File: src/rtl/lsu_mem_master_if.sv
// Request, response and pmem-style memory signals of the MEM-stage load/store initiator.
// The master modport is the initiator's view; slave is the pipeline/memory side.
interface lsu_mem_master_if;
    logic        req_valid;
    logic        req_ready;
    logic        req_we;
    logic [63:0] req_addr;
    logic [63:0] req_wdata;
    logic [1:0]  req_size;
    logic        req_unsigned;

    logic        resp_valid;
    logic        resp_ready;
    logic [63:0] resp_rdata;
    logic        resp_misalign;

    logic        mem_ce;
    logic        mem_we;
    logic [63:0] mem_addr;
    logic [63:0] mem_wdata;
    logic [7:0]  mem_wmask;
    logic [63:0] mem_rdata;

    modport master (
        input  req_valid, req_we, req_addr, req_wdata, req_size, req_unsigned,
        output req_ready,
        output resp_valid, resp_rdata, resp_misalign,
        input  resp_ready,
        output mem_ce, mem_we, mem_addr, mem_wdata, mem_wmask,
        input  mem_rdata
    );

    modport slave (
        output req_valid, req_we, req_addr, req_wdata, req_size, req_unsigned,
        input  req_ready,
        input  resp_valid, resp_rdata, resp_misalign,
        output resp_ready,
        input  mem_ce, mem_we, mem_addr, mem_wdata, mem_wmask,
        output mem_rdata
    );
endinterface

File: src/rtl/lsu_mem_master.sv
// MEM-stage load/store initiator: one request -> one aligned 8-byte memory access -> one response.
// Define LSU_PERF_EN to add the perf_loads / perf_stores / perf_misalign counters.
module lsu_mem_master #(
    parameter int MEM_LAT = 1,
    parameter int XLEN    = 64
) (
    input  logic                clk,
    input  logic                rst,
    lsu_mem_master_if.master    bus
`ifdef LSU_PERF_EN
    ,
    output logic [31:0]         perf_loads,
    output logic [31:0]         perf_stores,
    output logic [31:0]         perf_misalign
`endif
);

    typedef enum logic [1:0] {IDLE, LOAD, STORE, RESP} state_t;

    state_t            state_q, state_d;
    logic [3:0]        cnt_q, cnt_d;
    logic [2:0]        off_q, off_d;
    logic [1:0]        size_q, size_d;
    logic              uns_q, uns_d;
    logic              mem_ce_q, mem_ce_d;
    logic              mem_we_q, mem_we_d;
    logic [XLEN-1:0]   mem_addr_q, mem_addr_d;
    logic [XLEN-1:0]   mem_wdata_q, mem_wdata_d;
    logic [7:0]        mem_wmask_q, mem_wmask_d;
    logic              resp_valid_q, resp_valid_d;
    logic [XLEN-1:0]   resp_rdata_q, resp_rdata_d;
    logic              resp_misalign_q, resp_misalign_d;
    logic              req_mis;
`ifdef LSU_PERF_EN
    logic [31:0]       perf_loads_q, perf_loads_d;
    logic [31:0]       perf_stores_q, perf_stores_d;
    logic [31:0]       perf_misalign_q, perf_misalign_d;
`endif

    function automatic logic [XLEN-1:0] load_extend(input logic [XLEN-1:0] raw,
                                                    input logic [2:0] off,
                                                    input logic [1:0] size,
                                                    input logic uns);
        logic [XLEN-1:0] sh;
        sh = raw >> {off, 3'b000};
        case (size)
            2'd0:    load_extend = uns ? {56'd0, sh[7:0]}  : {{56{sh[7]}},  sh[7:0]};
            2'd1:    load_extend = uns ? {48'd0, sh[15:0]} : {{48{sh[15]}}, sh[15:0]};
            2'd2:    load_extend = uns ? {32'd0, sh[31:0]} : {{32{sh[31]}}, sh[31:0]};
            default: load_extend = sh;
        endcase
    endfunction

    function automatic logic [7:0] base_mask(input logic [1:0] size);
        case (size)
            2'd0:    base_mask = 8'h01;
            2'd1:    base_mask = 8'h03;
            2'd2:    base_mask = 8'h0F;
            default: base_mask = 8'hFF;
        endcase
    endfunction

    always_comb begin
        case (bus.req_size)
            2'd1:    req_mis = bus.req_addr[0];
            2'd2:    req_mis = |bus.req_addr[1:0];
            2'd3:    req_mis = |bus.req_addr[2:0];
            default: req_mis = 1'b0;
        endcase
    end

    always_comb begin
        state_d         = state_q;
        cnt_d           = cnt_q;
        off_d           = off_q;
        size_d          = size_q;
        uns_d           = uns_q;
        mem_ce_d        = mem_ce_q;
        mem_we_d        = mem_we_q;
        mem_addr_d      = mem_addr_q;
        mem_wdata_d     = mem_wdata_q;
        mem_wmask_d     = mem_wmask_q;
        resp_valid_d    = resp_valid_q;
        resp_rdata_d    = resp_rdata_q;
        resp_misalign_d = resp_misalign_q;
`ifdef LSU_PERF_EN
        perf_loads_d    = perf_loads_q;
        perf_stores_d   = perf_stores_q;
        perf_misalign_d = perf_misalign_q;
`endif
        case (state_q)
            IDLE: begin
                if (bus.req_valid) begin
                    off_d  = bus.req_addr[2:0];
                    size_d = bus.req_size;
                    uns_d  = bus.req_unsigned;
                    // A misaligned request skips memory entirely and leaves mem_* untouched.
                    if (req_mis) begin
                        state_d         = RESP;
                        resp_valid_d    = 1'b1;
                        resp_rdata_d    = '0;
                        resp_misalign_d = 1'b1;
`ifdef LSU_PERF_EN
                        perf_misalign_d = perf_misalign_q + 32'd1;
`endif
                    end else if (bus.req_we) begin
                        state_d     = STORE;
                        mem_ce_d    = 1'b1;
                        mem_we_d    = 1'b1;
                        mem_addr_d  = {bus.req_addr[XLEN-1:3], 3'b000};
                        mem_wmask_d = base_mask(bus.req_size) << bus.req_addr[2:0];
                        mem_wdata_d = bus.req_wdata << {bus.req_addr[2:0], 3'b000};
`ifdef LSU_PERF_EN
                        perf_stores_d = perf_stores_q + 32'd1;
`endif
                    end else begin
                        state_d     = LOAD;
                        mem_ce_d    = 1'b1;
                        mem_we_d    = 1'b0;
                        mem_wmask_d = 8'h00;
                        mem_addr_d  = {bus.req_addr[XLEN-1:3], 3'b000};
                        cnt_d       = 4'(MEM_LAT - 1);
`ifdef LSU_PERF_EN
                        perf_loads_d = perf_loads_q + 32'd1;
`endif
                    end
                end
            end
            LOAD: begin
                if (cnt_q == 4'd0) begin
                    state_d         = RESP;
                    mem_ce_d        = 1'b0;
                    resp_valid_d    = 1'b1;
                    resp_rdata_d    = load_extend(bus.mem_rdata, off_q, size_q, uns_q);
                    resp_misalign_d = 1'b0;
                end else begin
                    cnt_d = cnt_q - 4'd1;
                end
            end
            STORE: begin
                state_d         = RESP;
                mem_ce_d        = 1'b0;
                mem_we_d        = 1'b0;
                resp_valid_d    = 1'b1;
                resp_rdata_d    = '0;
                resp_misalign_d = 1'b0;
            end
            default: begin
                if (bus.resp_ready) begin
                    state_d      = IDLE;
                    resp_valid_d = 1'b0;
                end
            end
        endcase
    end

    always_ff @(posedge clk) begin
        if (rst) begin
            state_q         <= IDLE;
            cnt_q           <= '0;
            off_q           <= '0;
            size_q          <= '0;
            uns_q           <= 1'b0;
            mem_ce_q        <= 1'b0;
            mem_we_q        <= 1'b0;
            mem_addr_q      <= '0;
            mem_wdata_q     <= '0;
            mem_wmask_q     <= '0;
            resp_valid_q    <= 1'b0;
            resp_rdata_q    <= '0;
            resp_misalign_q <= 1'b0;
`ifdef LSU_PERF_EN
            perf_loads_q    <= '0;
            perf_stores_q   <= '0;
            perf_misalign_q <= '0;
`endif
        end else begin
            state_q         <= state_d;
            cnt_q           <= cnt_d;
            off_q           <= off_d;
            size_q          <= size_d;
            uns_q           <= uns_d;
            mem_ce_q        <= mem_ce_d;
            mem_we_q        <= mem_we_d;
            mem_addr_q      <= mem_addr_d;
            mem_wdata_q     <= mem_wdata_d;
            mem_wmask_q     <= mem_wmask_d;
            resp_valid_q    <= resp_valid_d;
            resp_rdata_q    <= resp_rdata_d;
            resp_misalign_q <= resp_misalign_d;
`ifdef LSU_PERF_EN
            perf_loads_q    <= perf_loads_d;
            perf_stores_q   <= perf_stores_d;
            perf_misalign_q <= perf_misalign_d;
`endif
        end
    end

    assign bus.req_ready     = (state_q == IDLE);
    assign bus.mem_ce        = mem_ce_q;
    assign bus.mem_we        = mem_we_q;
    assign bus.mem_addr      = mem_addr_q;
    assign bus.mem_wdata     = mem_wdata_q;
    assign bus.mem_wmask     = mem_wmask_q;
    assign bus.resp_valid    = resp_valid_q;
    assign bus.resp_rdata    = resp_rdata_q;
    assign bus.resp_misalign = resp_misalign_q;
`ifdef LSU_PERF_EN
    assign perf_loads        = perf_loads_q;
    assign perf_stores       = perf_stores_q;
    assign perf_misalign     = perf_misalign_q;
`endif

endmodule
File: src/flat_wrapper.sv
// flat-port wrapper written by rule: the top's interface ports become plain ports
module lsu_mem_master_flat 
#(
    parameter int MEM_LAT = 1,
    parameter int XLEN    = 64
)
  (clk, rst, bus_req_valid, bus_req_we, bus_req_addr, bus_req_wdata, bus_req_size, bus_req_unsigned, bus_req_ready, bus_resp_valid, bus_resp_rdata, bus_resp_misalign, bus_resp_ready, bus_mem_ce, bus_mem_we, bus_mem_addr, bus_mem_wdata, bus_mem_wmask, bus_mem_rdata);
  lsu_mem_master_if bus_i ();
  input  logic clk;
  input  logic rst;
  input wire logic [$bits(bus_i.req_valid)-1:0] bus_req_valid;
  input wire logic [$bits(bus_i.req_we)-1:0] bus_req_we;
  input wire logic [$bits(bus_i.req_addr)-1:0] bus_req_addr;
  input wire logic [$bits(bus_i.req_wdata)-1:0] bus_req_wdata;
  input wire logic [$bits(bus_i.req_size)-1:0] bus_req_size;
  input wire logic [$bits(bus_i.req_unsigned)-1:0] bus_req_unsigned;
  output wire logic [$bits(bus_i.req_ready)-1:0] bus_req_ready;
  output wire logic [$bits(bus_i.resp_valid)-1:0] bus_resp_valid;
  output wire logic [$bits(bus_i.resp_rdata)-1:0] bus_resp_rdata;
  output wire logic [$bits(bus_i.resp_misalign)-1:0] bus_resp_misalign;
  input wire logic [$bits(bus_i.resp_ready)-1:0] bus_resp_ready;
  output wire logic [$bits(bus_i.mem_ce)-1:0] bus_mem_ce;
  output wire logic [$bits(bus_i.mem_we)-1:0] bus_mem_we;
  output wire logic [$bits(bus_i.mem_addr)-1:0] bus_mem_addr;
  output wire logic [$bits(bus_i.mem_wdata)-1:0] bus_mem_wdata;
  output wire logic [$bits(bus_i.mem_wmask)-1:0] bus_mem_wmask;
  input wire logic [$bits(bus_i.mem_rdata)-1:0] bus_mem_rdata;
  assign bus_i.req_valid = bus_req_valid;
  assign bus_i.req_we = bus_req_we;
  assign bus_i.req_addr = bus_req_addr;
  assign bus_i.req_wdata = bus_req_wdata;
  assign bus_i.req_size = bus_req_size;
  assign bus_i.req_unsigned = bus_req_unsigned;
  assign bus_req_ready = bus_i.req_ready;
  assign bus_resp_valid = bus_i.resp_valid;
  assign bus_resp_rdata = bus_i.resp_rdata;
  assign bus_resp_misalign = bus_i.resp_misalign;
  assign bus_i.resp_ready = bus_resp_ready;
  assign bus_mem_ce = bus_i.mem_ce;
  assign bus_mem_we = bus_i.mem_we;
  assign bus_mem_addr = bus_i.mem_addr;
  assign bus_mem_wdata = bus_i.mem_wdata;
  assign bus_mem_wmask = bus_i.mem_wmask;
  assign bus_i.mem_rdata = bus_mem_rdata;
  lsu_mem_master #(.MEM_LAT(MEM_LAT), .XLEN(XLEN)) u_core (.clk(clk), .rst(rst), .bus(bus_i));
endmodule
File: config.mk
export PLATFORM = ihp-sg13g2
export DESIGN_NAME = lsu_mem_master_flat
export DESIGN_NICKNAME = d
export VERILOG_FILES = /design/src/rtl/lsu_mem_master_if.sv /design/src/rtl/lsu_mem_master.sv /design/src/flat_wrapper.sv
export SDC_FILE = /design/constraint.sdc
export NUM_CORES = 1
export LEC_CHECK = 0
export ABC_CLOCK_PERIOD_IN_PS = 2100
export BUFFER_PORTS_ARGS = -buffer_cell sg13g2_buf_2
export CAP_MARGIN = 10
export CORE_MARGIN = 20
export CORE_UTILIZATION = 54
export DETAILED_ROUTE_END_ITERATION = 6
export PLACE_DENSITY_LB_ADDON = 0.12
export SLEW_MARGIN = 10
export SYNTH_ARGS = -nofsm -noshare
export SYNTH_HDL_FRONTEND = slang
export SYNTH_SLANG_ARGS = --single-unit
export TNS_END_PERCENT = 20
File: constraint.sdc
create_clock -name clk -period 2.1 [get_ports clk]
set_clock_uncertainty 0.15 [all_clocks]
set_input_delay 0.315 -clock clk [delete_from_list [all_inputs] [get_ports clk]]
set_output_delay 0.315 -clock clk [all_outputs]
set_load 0.1 [all_outputs]
==> results by group, run 1 <==
Worst setup path
  • CP max FO: 8
  • R2r setup slk: ~0.14 ns
  • CP Capture Type: flip-flop
  • Arrival @ worst endpoint: 1.99 ns
  • FF-to-FF End: u_core.bus.resp_rdata[29]
  • Critical path type: reg -> reg
  • Reg2reg path depth: 6
  • WP data required: 2.13 ns
  • Setup crit start kind: flip-flop
  • R2R Path Start: u_core.off_q[0]

Route
  • Vias per cell: 6.029
  • Initial DRC Count: just over 900
  • First-pass iteration count of the detailed router: 5
  • WL final: approximately 64 mm
  • Total number of vias: 12520
  • DRC errors left: 0
  • Post-route ant nets: 0
  • Routed length per instance: 30.81 um

Clocking
  • Post_cts resized: 0
  • Clock root buffer: buf_8
  • Register clock-pin slew on the reported worst setup and hold paths: 0.03 ns
  • CTS Buf Count: 32
  • CTS max path bufs: 3
  • Clk sinks: 213
  • CTS tree: built
  • H-tree Lvls: 2
  • Worst-Skew Late Latency: 0.30 ns
  • Postcts setup bufs: 0
  • # hold bufs at CTS: 0

Power and ir drop
  • PD cells: just under 400 nW/um^2
  • Worst vdd ir: 9008 uV
  • P_leak: about 960 nW

STA
  • Rel. slew slack: approximately four fifths
  • RSZ-0062 raised after global routing: false
  • Min Tclk post-route: between 1.5 and 2 ns
  • Fin. max-slew vios: 0
  • Max Clk Rate: 510.6 MHz
  • Period utilization: between 90 and 100%
  • Hold slack: approximately 0.030 ns
  • Number of max-fanout violations in the final report: 0
  • Post-route setup TNS: 0 ns
  • Least-Margin Pin Slew: just over 0.5 ns
  • Setup violators final: 0
  • Final hold viol count: 0

Place
  • Port bufs: roughly 400
  • Routability congestion estimate: a little over 0.6
  • Dpl hpwl: 53.35 mm

Synthesis
  • Syn Std Cell Area: 23420 sq um
  • Post-Syn Area per Cell: 16.95 sq um
  • Synth cell types: 35
  • Post-synthesis sequential area ratio: 44.56%
  • YS warnings: 1
  • Mapped Cells: 1382
  • #FFs+latches synth: 213

Global route
  • GRT Overall Usage: 13.11%
  • Largest net degree at the start of global routing: 9
  • GR Overflow Total: 0
  • Vias in the first global route: approximately 13000
  • First-pass GRT wire length: 93.30 mm
  • Initial antenna violation count: 0

Floorplanning
  • Core footprint: between 40000 and 50000 sq um
  • Die width: between 200 and 250 um
  • Total die area: 61630 sq um
  • Ports: between 400 and 500
  • Initial core utilization: 55.20%
  • Well Taps: 0
  • Die Y: 248.3 um
  • Placement Rows: 54

Worst hold path
  • WHS Endpoint: u_core.bus.mem_addr[33]
  • HP Start: bus_req_addr[33]
  • Cell count of the worst hold path: 3
  • Hold/Removal Path Class: in -> reg

Final layout
  • # fillers: about 2100
  • Inserted Diodes: 0
  • Most frequent cells in the layout: buf_2, nand2_1, dfrbpq_1, tiehi, buf_1
  • Commonest non-fill, non-tap cell in the layout: buf_2
  • Synth-to-layout area growth: 27.24%
  • Final #Nets: 2277
  • Finished Core Util: 70.24%
  • Layout cell share with drive strength beyond 1: between 20% and 30%

Job
  • Max-Cap Viols: 0

Outcome
  • Outcome: completed
[per-layer routing]
| layer | wire length, um | up-vias | global-route usage, % | share of wire [%] |
|---|---|---|---|---|
| Metal5 | 0 | - | 0 | 0 |
| Metal2 | 31190 | 5756 | 31.06 | 49 |
| Metal4 | 2788 | 0 | 0.4402 | 4.4 |
| Metal3 | 30010 | 445 | 21.91 | 47 |
| Metal1 | - | 6322 | - | - |
[per-stage QoR]
step	area, sq um	power (mW)	worst slack, ns	std cells
global route	29800	11.75	0.04853	2077
finish	29800	11.46	0.1414	2077
CTS	29800	11.44	0.2216	2077
detailed placement	28390	8.152	0.2260	2043
global placement	28390	8.125	0.2743	2043
floorplan	24970	7.638	0.5573	1596
[worst max-delay path: stages, from the launching register on]
cell and delay [ns]:
dfrbpq_1 0.20, buf_1 0.16, nand2b_1 0.31, nor3_1 0.49
a221oi_1 0.27, a21oi_1 0.16, a21o_1 0.10
[how the worst max path moves through the flow]
stage	start	to	slack, ns	cells past startpoint
6_report	u_core.off_q[0]	u_core.bus.resp_rdata[29]	0.14	6
5_1_grt	u_core.off_q[0]	u_core.bus.resp_rdata[28]	0.05	6
4_1_cts	u_core.off_q[0]	u_core.bus.resp_rdata[27]	0.22	6
3_5_place_dp	bus_req_addr[1]	u_core.bus.mem_wdata[36]	0.23	8
3_3_place_gp	bus_req_size[1]	u_core.bus.mem_addr[43]	0.27	9
2_1_floorplan	bus_req_addr[2]	u_core.bus.mem_wdata[42]	0.56	10
[state kept, by name (all words and copies together) (netlist names)]
register,count
u_core.off_q,3
u_core.bus.mem_we,1
u_core.bus.mem_ce,1
u_core.bus.mem_addr,61
u_core.cnt_q,4
u_core.bus.resp_valid,1
u_core.uns_q,1
u_core.bus.resp_rdata,64
u_core.size_q,2
u_core.bus.mem_wdata,64
u_core.bus.mem_wmask,8
u_core.state_q,2
u_core.bus.resp_misalign,1
[kinds of logic (layout without fill, tap and decap cells)]
group / count (synthesis) / count (layout) / share of synthesized area [%]
AND/OR/NAND/NOR: 520 / 520 / 18.01
AO/OA/AOI/OAI: 343 / 343 / 15.46
flip-flops: 213 / 213 / 44.56
buffers and inverters: 165 / 646 / 7.624
multiplexers: 139 / 139 / 14.28
other: 2 / 216 / 0.06199
[report_power, final]
| part | total [mW] | switching [mW] | internal, mW |
|---|---|---|---|
| clock network | 3.32 | 1.18 | 2.13 |
| logic | 2.25 | 1.57 | 0.680 |
| registers | 5.89 | 0.103 | 5.79 |
[layout make-up]
type / instances / area [sq um] / area share, %
inverters: 18 / 99.79 / 0.3349
tie cells: 216 / 1568 / 5.261
multi-input cells: 1002 / 11180 / 37.53
flip-flops and latches: 213 / 10430 / 35.02
clock buffers: 34 / 1412 / 4.737
repair buffers: 594 / 5100 / 17.12
[cell usage after synthesis (all sizes together)]
| library cell | number | area (sq um) |
|---|---|---|
| a21o | 20 | 254.0 |
| a21oi | 162 | 1481 |
| a221oi | 66 | 958.0 |
| a22oi | 37 | 401.4 |
| and2 | 5 | 45.36 |
| and3 | 2 | 25.40 |
| buf | 147 | 1686 |
| dfrbpq | 213 | 10430 |
| inv | 18 | 99.79 |
| mux2 | 98 | 1782 |
| mux4 | 41 | 1562 |
| nand2 | 223 | 1618 |
| nand2b | 9 | 81.65 |
| nand3 | 36 | 326.6 |
| nand3b | 12 | 152.4 |
| nand4 | 3 | 32.66 |
| nor2 | 126 | 921.7 |
| nor2b | 27 | 244.9 |
| nor3 | 58 | 555.2 |
| nor4 | 11 | 130.6 |
| o21ai | 58 | 526.2 |
| or2 | 6 | 54.43 |
| or4 | 2 | 29.03 |
| tiehi | 1 | 7.258 |
| tielo | 1 | 7.258 |
(Power assumes the default switching activity.)
==> run 2, diff against run 1 <==
--- a/config.mk
+++ b/config.mk
@@ -5,6 +5,7 @@
 export SDC_FILE = /design/constraint.sdc
 export NUM_CORES = 1
 export LEC_CHECK = 0
+export ABC_AREA = 1
 export ABC_CLOCK_PERIOD_IN_PS = 2100
 export BUFFER_PORTS_ARGS = -buffer_cell sg13g2_buf_2
 export CAP_MARGIN = 10
==> results by group, run 2 <==
Worst setup path
  • R2r setup slk: between 0.2 and 0.25 ns
  • CP max-delay cell: dfrbpq_1
  • Setup crit start kind: flip-flop
  • FF-to-FF End: u_core.bus.resp_rdata[10]
  • WP data required: 2.12 ns
  • Most Frequent Cell on Critical Path: buf_1
  • CP Capture Type: flip-flop
  • Reg2reg path depth: 12
  • Critical path type: reg -> reg
  • Worst-path cell chain: buf_1 -> buf_1 -> buf_1 -> buf_1 -> o21ai_1 -> a21oi_1 -> a21oi_1 -> nand2_1 -> nand3_1 -> nand2_1 -> nand2_1 -> a21oi_1
  • Critical path capture point: u_core.bus.resp_rdata[10]
  • R2R Path Start: u_core.off_q[0]
  • CP max FO: 8
  • Critical Path Start: u_core.off_q[0]
  • Arrival @ worst endpoint: 1.91 ns
  • Max stage delay on crit path: 0.26 ns

Global route
  • Largest net degree at the start of global routing: 9
  • Vias in the first global route: 14110
  • GR Overflow Total: 0
  • Initial antenna violation count: 0
  • First-pass GRT wire length: about 98 mm
  • GRT Overall Usage: between 10% and 20%

Job
  • Max-Cap Viols: 0

Route
  • DRC errors left: 0
  • First-pass iteration count of the detailed router: 5
  • Routed length per instance: between 20 and 30 um
  • Routed Metal3 length: 30.21 mm
  • Total number of vias: between 10000 and 15000
  • Metal4 WL post-DR: 3.818 mm
  • WL final: 67.39 mm
  • Initial DRC Count: 1046
  • Post-route ant nets: 0
  • Metal2 WL: 33.30 mm
  • Vias per cell: 5.761

Place
  • Routability congestion estimate: 0.6186
  • Port bufs: between 400 and 500
  • Dpl hpwl: 56.95 mm

STA
  • Least-Margin Pin Slew: 0.3232 ns
  • Period utilization: 90.27%
  • Rel. slew slack: roughly 87%
  • Final hold viol count: 0
  • Setup violators final: 0
  • Post-route setup TNS: 0 ns
  • Min Tclk post-route: 1.896 ns
  • Number of max-fanout violations in the final report: 0
  • Max Clk Rate: 527.5 MHz
  • RSZ-0062 raised after global routing: false
  • Fin. max-slew vios: 0

Power and ir drop
  • Worst vdd ir: 8608 uV
  • PD cells: 527.9 nW/um^2
  • P_leak: 913.6 nW

Final layout
  • Finished Core Util: 71.68%
  • Most frequent cells in the layout: buf_2, nand2_1, a21oi_1
  • Layout cell share with drive strength beyond 1: 19.48%
  • Commonest non-fill, non-tap cell in the layout: buf_2
  • Final #Nets: about 2700
  • Synth-to-layout area growth: 28.98%
  • Inserted Diodes: 0

Synthesis
  • Top cells by count, synth: nand2_1, a21oi_1, o21ai_1
  • Synth Flop Type: dfrbpq_1
  • Post-Syn Area per Cell: 13.55 sq um
  • Mapped Cells: 1752
  • #FFs+latches synth: 213
  • Top post-synthesis cells by area: dfrbpq_1, nand2_1, a21oi_1, o21ai_1, nand3_1
  • YS warnings: 1
  • Post-synthesis sequential area ratio: about 44%
  • Most instantiated library cell after synthesis: nand2_1
  • Syn Std Cell Area: 23740 sq um
  • Synth cell types: 36
  • Leading area contributor after synthesis: dfrbpq_1
  • Share of the synthesized area in the top cell type: 43.96%

Clocking
  • CTS max path bufs: 3
  • Clock root buffer: buf_8
  • H-tree Lvls: 2
  • CTS tree: built
  • Clk sinks: 213
  • Register clock-pin slew on the reported worst setup and hold paths: 0.03 ns
  • CTS Buf Count: 32
  • Worst-Skew Late Latency: about 0.3 ns

Floorplanning
  • Placement Rows: 54
  • Die Y: 249.7 um
  • Die width: 249.7 um
  • Core footprint: between 40000 and 50000 sq um
  • Ports: between 400 and 500
  • Total die area: 62340 sq um
  • Well Taps: 0
  • Initial core utilization: between 50% and 60%

Worst hold path
  • Hold/Removal Path Class: in -> reg

Outcome
  • Outcome: completed
==> run 2: how the worst min path moves through the flow <==
stage	from	end	depth (start not counted)	slack [ns]
2_1_floorplan	u_core.cnt_q[2]	u_core.cnt_q[2]	2	0.14
3_3_place_gp	u_core.bus.mem_wdata[1]	u_core.bus.mem_wdata[1]	2	0.13
3_5_place_dp	u_core.bus.mem_wdata[63]	u_core.bus.mem_wdata[63]	2	0.13
4_1_cts	bus_req_addr[26]	u_core.bus.mem_addr[26]	3	0.0007
5_1_grt	bus_req_addr[34]	u_core.bus.mem_addr[34]	3	0.002
6_report	bus_req_unsigned	u_core.uns_q	3	0.02
==> run 2: where the power goes <==
| part | switching [mW] | internal [mW] | total [mW] |
|---|---|---|---|
| combinational | 4.57 | 1.55 | 6.12 |
| clock | 1.18 | 2.13 | 3.31 |
| sequential | 0.281 | 6.45 | 6.73 |
| total | 6.03 | 10.1 | 16.2 |
==> run 2: critical path: cells and delay by family (launching register included) <==
kind / cells / cell delay, ns
simple gates: 4 / 0.23
buf+inv: 4 / 0.78
flops: 1 / 0.26
compound gates: 4 / 0.33
==> run 2: final cells by class <==
cell class | instances | area (sq um)
Clock buffer | 34 | 1412
Fill cell | 2200 | 12100
Inverter | 154 | 892.7
Multi-Input combinational cell | 1225 | 10770
Sequential cell | 213 | 10430
Tie cell | 216 | 1568
Timing Repair Buffer | 648 | 5541
==> run 2: layer usage <==
metal   part of all wire [%]  track usage [%]  vias to the layer above
Metal3                    45            21.89                      582
Metal4                   5.7           0.7319                        9
Metal5                 0.089                0                        -
Metal2                    49            33.29                     6479
Metal1                     -                -                     7274
==> run 2: cells by family after synthesis <==
logic type	share of synthesized area, %
AO/OA/AOI/OAI	21.43
XOR/XNOR	0.06115
buffers and inverters	10.61
flip-flops	43.96
multiplexers	1.299
other	0.06115
AND/OR/NAND/NOR	22.59
==> run 2: through the flow <==
step	cell area, sq um	worst slack (ns)	total power [mW]	hold slack [ns]	cells
after floorplan	25290	0.3849	11.37	0.1394	1966
after global placement	29090	0.1007	12.73	0.1305	2448
after detailed placement	29100	0.04163	12.82	0.1308	2449
after CTS	30530	0.1719	16.13	0.0007420	2484
after global routing	30620	0.02873	16.80	0.001612	2490
final	30620	0.2043	16.16	0.02252	2490
==> run 2: timing repair <==
action,in CTS,in global routing
hold endpoints to repair,1,3
resized for setup,0,1
setup buffers,0,3
hold buffers,1,3
endpoints found under the setup margin,0,3
==> run 3, diff against run 2 <==
--- a/config.mk
+++ b/config.mk
@@ -7,11 +7,11 @@
 export LEC_CHECK = 0
 export ABC_AREA = 1
 export ABC_CLOCK_PERIOD_IN_PS = 2100
-export BUFFER_PORTS_ARGS = -buffer_cell sg13g2_buf_2
 export CAP_MARGIN = 10
 export CORE_MARGIN = 20
-export CORE_UTILIZATION = 54
+export CORE_UTILIZATION = 56
 export DETAILED_ROUTE_END_ITERATION = 6
+export DONT_BUFFER_PORTS = 1
 export PLACE_DENSITY_LB_ADDON = 0.12
 export SLEW_MARGIN = 10
 export SYNTH_ARGS = -nofsm -noshare
==> results by group, run 3 (synthesis results as in run 2) <==
Route
  • Metal2 WL: 33.10 mm
  • Vias per cell: 6.409
  • Metal4 WL post-DR: roughly 5 mm
  • Total number of vias: approximately 13000
  • Routed Metal3 length: 29.40 mm
  • First-pass iteration count of the detailed router: 4
  • Initial DRC Count: about 1100
  • WL final: 67.71 mm
  • Post-route ant nets: 0
  • DRC errors left: 0
  • Routed length per instance: 32.21 um

STA
  • Max Clk Rate: 496.4 MHz
  • Hold slack: -0.05842 ns
  • PnR worst setup slack: 0.08564 ns
  • Min Tclk post-route: about 2.0 ns
  • Post-route setup TNS: 0 ns
  • Final hold viol count: 87
  • RSZ-0062 raised after global routing: true
  • Number of max-fanout violations in the final report: 0
  • Least-Margin Pin Slew: approximately 0.53 ns
  • Fin. max-slew vios: 0
  • Setup violators final: 0
  • Period utilization: 95.92%
  • Rel. slew slack: 78.90%

Worst setup path
  • CP max FO: 8
  • CP max-delay cell: dlygate4sd3_1
  • Worst-path cell chain: dlygate4sd3_1 -> inv_1 -> o21ai_1 -> nand2_1 -> nand2_2 -> nor2_2 -> buf_1 -> buf_2 -> buf_1 -> buf_1 -> o21ai_1 -> a21oi_1
  • Critical path type: in -> reg
  • WP data required: 2.12 ns
  • CP Capture Type: flip-flop
  • Max stage delay on crit path: 0.38 ns
  • Most Frequent Cell on Critical Path: buf_1
  • Critical path's top delay family: buffers and inverters
  • Arrival @ worst endpoint: 2.03 ns
  • WP buf/inv: 6
  • Setup crit start kind: input pin

Job
  • Max-Cap Viols: 0

Place
  • Post-place instance area: 25140 sq um
  • Port bufs: 0
  • Dpl hpwl: roughly 52 mm
  • Routability congestion estimate: approximately 0.64
  • Setup WS pre-CTS: 0.08114 ns

Power and ir drop
  • PD cells: 567.4 nW/um^2
  • Overall power: 15.72 mW
  • Worst vdd ir: 11920 uV
  • P_leak: 986.1 nW

Clocking
  • H-tree Lvls: 2
  • Clk sinks: 213
  • CTS max path bufs: 3
  • Register clock-pin slew on the reported worst setup and hold paths: 0.03 ns
  • CTS tree: built
  • CTS Buf Count: 32
  • Worst-Skew Late Latency: roughly 0.31 ns
  • Clock root buffer: buf_8

Final layout
  • Synth-to-layout area growth: 16.72%
  • Most frequent cells in the layout: nand2_1, a21oi_1, o21ai_1
  • Layout cell share with drive strength beyond 1: 4.472%
  • # fillers: 2089
  • Inserted Diodes: 0
  • Final #Nets: 2302
  • Commonest non-fill, non-tap cell in the layout: nand2_1
  • Design area: about 28000 sq um

Outcome
  • Failing checks: negative hold slack
  • Outcome: complete, but fails checks

Floorplanning
  • Die Y: 245.9 um
  • Ports: 405
  • Placement Rows: 53
  • Initial core utilization: 57.68%
  • Well Taps: 0
  • Core footprint: 41160 sq um
  • Total die area: 60460 sq um
  • Die width: 245.9 um

Global route
  • GRT Overall Usage: 14.29%
  • First-pass GRT wire length: roughly 100 mm
  • Initial antenna violation count: 0
  • GR Overflow Total: 0
  • Largest net degree at the start of global routing: 95
  • Vias in the first global route: 12700

Worst hold path
  • Hold/Removal Path Class: in -> reg
## run 3: metal layers
layer | up-vias | track usage, % | share of wire [%]
Metal5 | - | 0 | 0.20
Metal4 | 13 | 1.134 | 7.5
Metal2 | 6270 | 35.67 | 49
Metal1 | 6495 | - | -
Metal3 | 693 | 21.95 | 43
## run 3: worst reg2reg max path, stage by stage, from the launching register on
cell and delay, ns:
dfrbpq_1 0.20, nor2_2 0.10, inv_2 0.05, nor2_2 0.13, inv_1 0.09, nor2_2 0.11
buf_1 0.16, buf_2 0.16, buf_1 0.17, buf_1 0.20, o21ai_1 0.11, a21oi_1 0.09
## run 3: metrics by stage
| step | std cells | utilization, % | hold slack [ns] |
|---|---|---|---|
| finish | 2102 | 67.33 | -0.05842 |
| global placement | 1998 | 61.08 | 0.1545 |
| global route | 2102 | 67.33 | 0.003336 |
| floorplan | 1966 | - | 0.1394 |
| CTS | 2101 | 67.25 | 0.0004810 |
| detailed placement | 1998 | 61.08 | 0.1756 |
## run 3: cell type report
type	instances	area (sq um)	area share, %
inverters	154	892.7	3.222
flip-flops and latches	213	10430	37.66
multi-input cells	1225	10770	38.87
clock buffers	34	1412	5.094
tie cells	216	1568	5.657
repair buffers	260	2631	9.495
## run 3: timing repair
action	4_1_cts	5_1_grt
resized for setup	0	4
setup endpoints to repair	0	17
endpoints found under the hold margin	66	0
setup buffers	0	1
hold buffers	69	0
## run 3: where the power goes
group          internal (mW)  total (mW)  switching (mW)
Clock                   2.13        3.35            1.22
Sequential              6.45        8.91            2.46
Combinational           1.19        3.46            2.27
## run 3: path summary, 6_finish.rpt
path / to / slack, ns / cells after the start / start
setup / recovery: u_core.bus.mem_addr[55] / 0.09 / 12 / bus_req_size[0]
hold / removal: u_core.bus.mem_wmask[7] / -0.06 / 1 / rst
setup reg to reg: u_core.bus.mem_addr[55] / 0.24 / 11 / u_core.state_q[0]
hold reg to reg: u_core.cnt_q[2] / 0.18 / 2 / u_core.cnt_q[2]
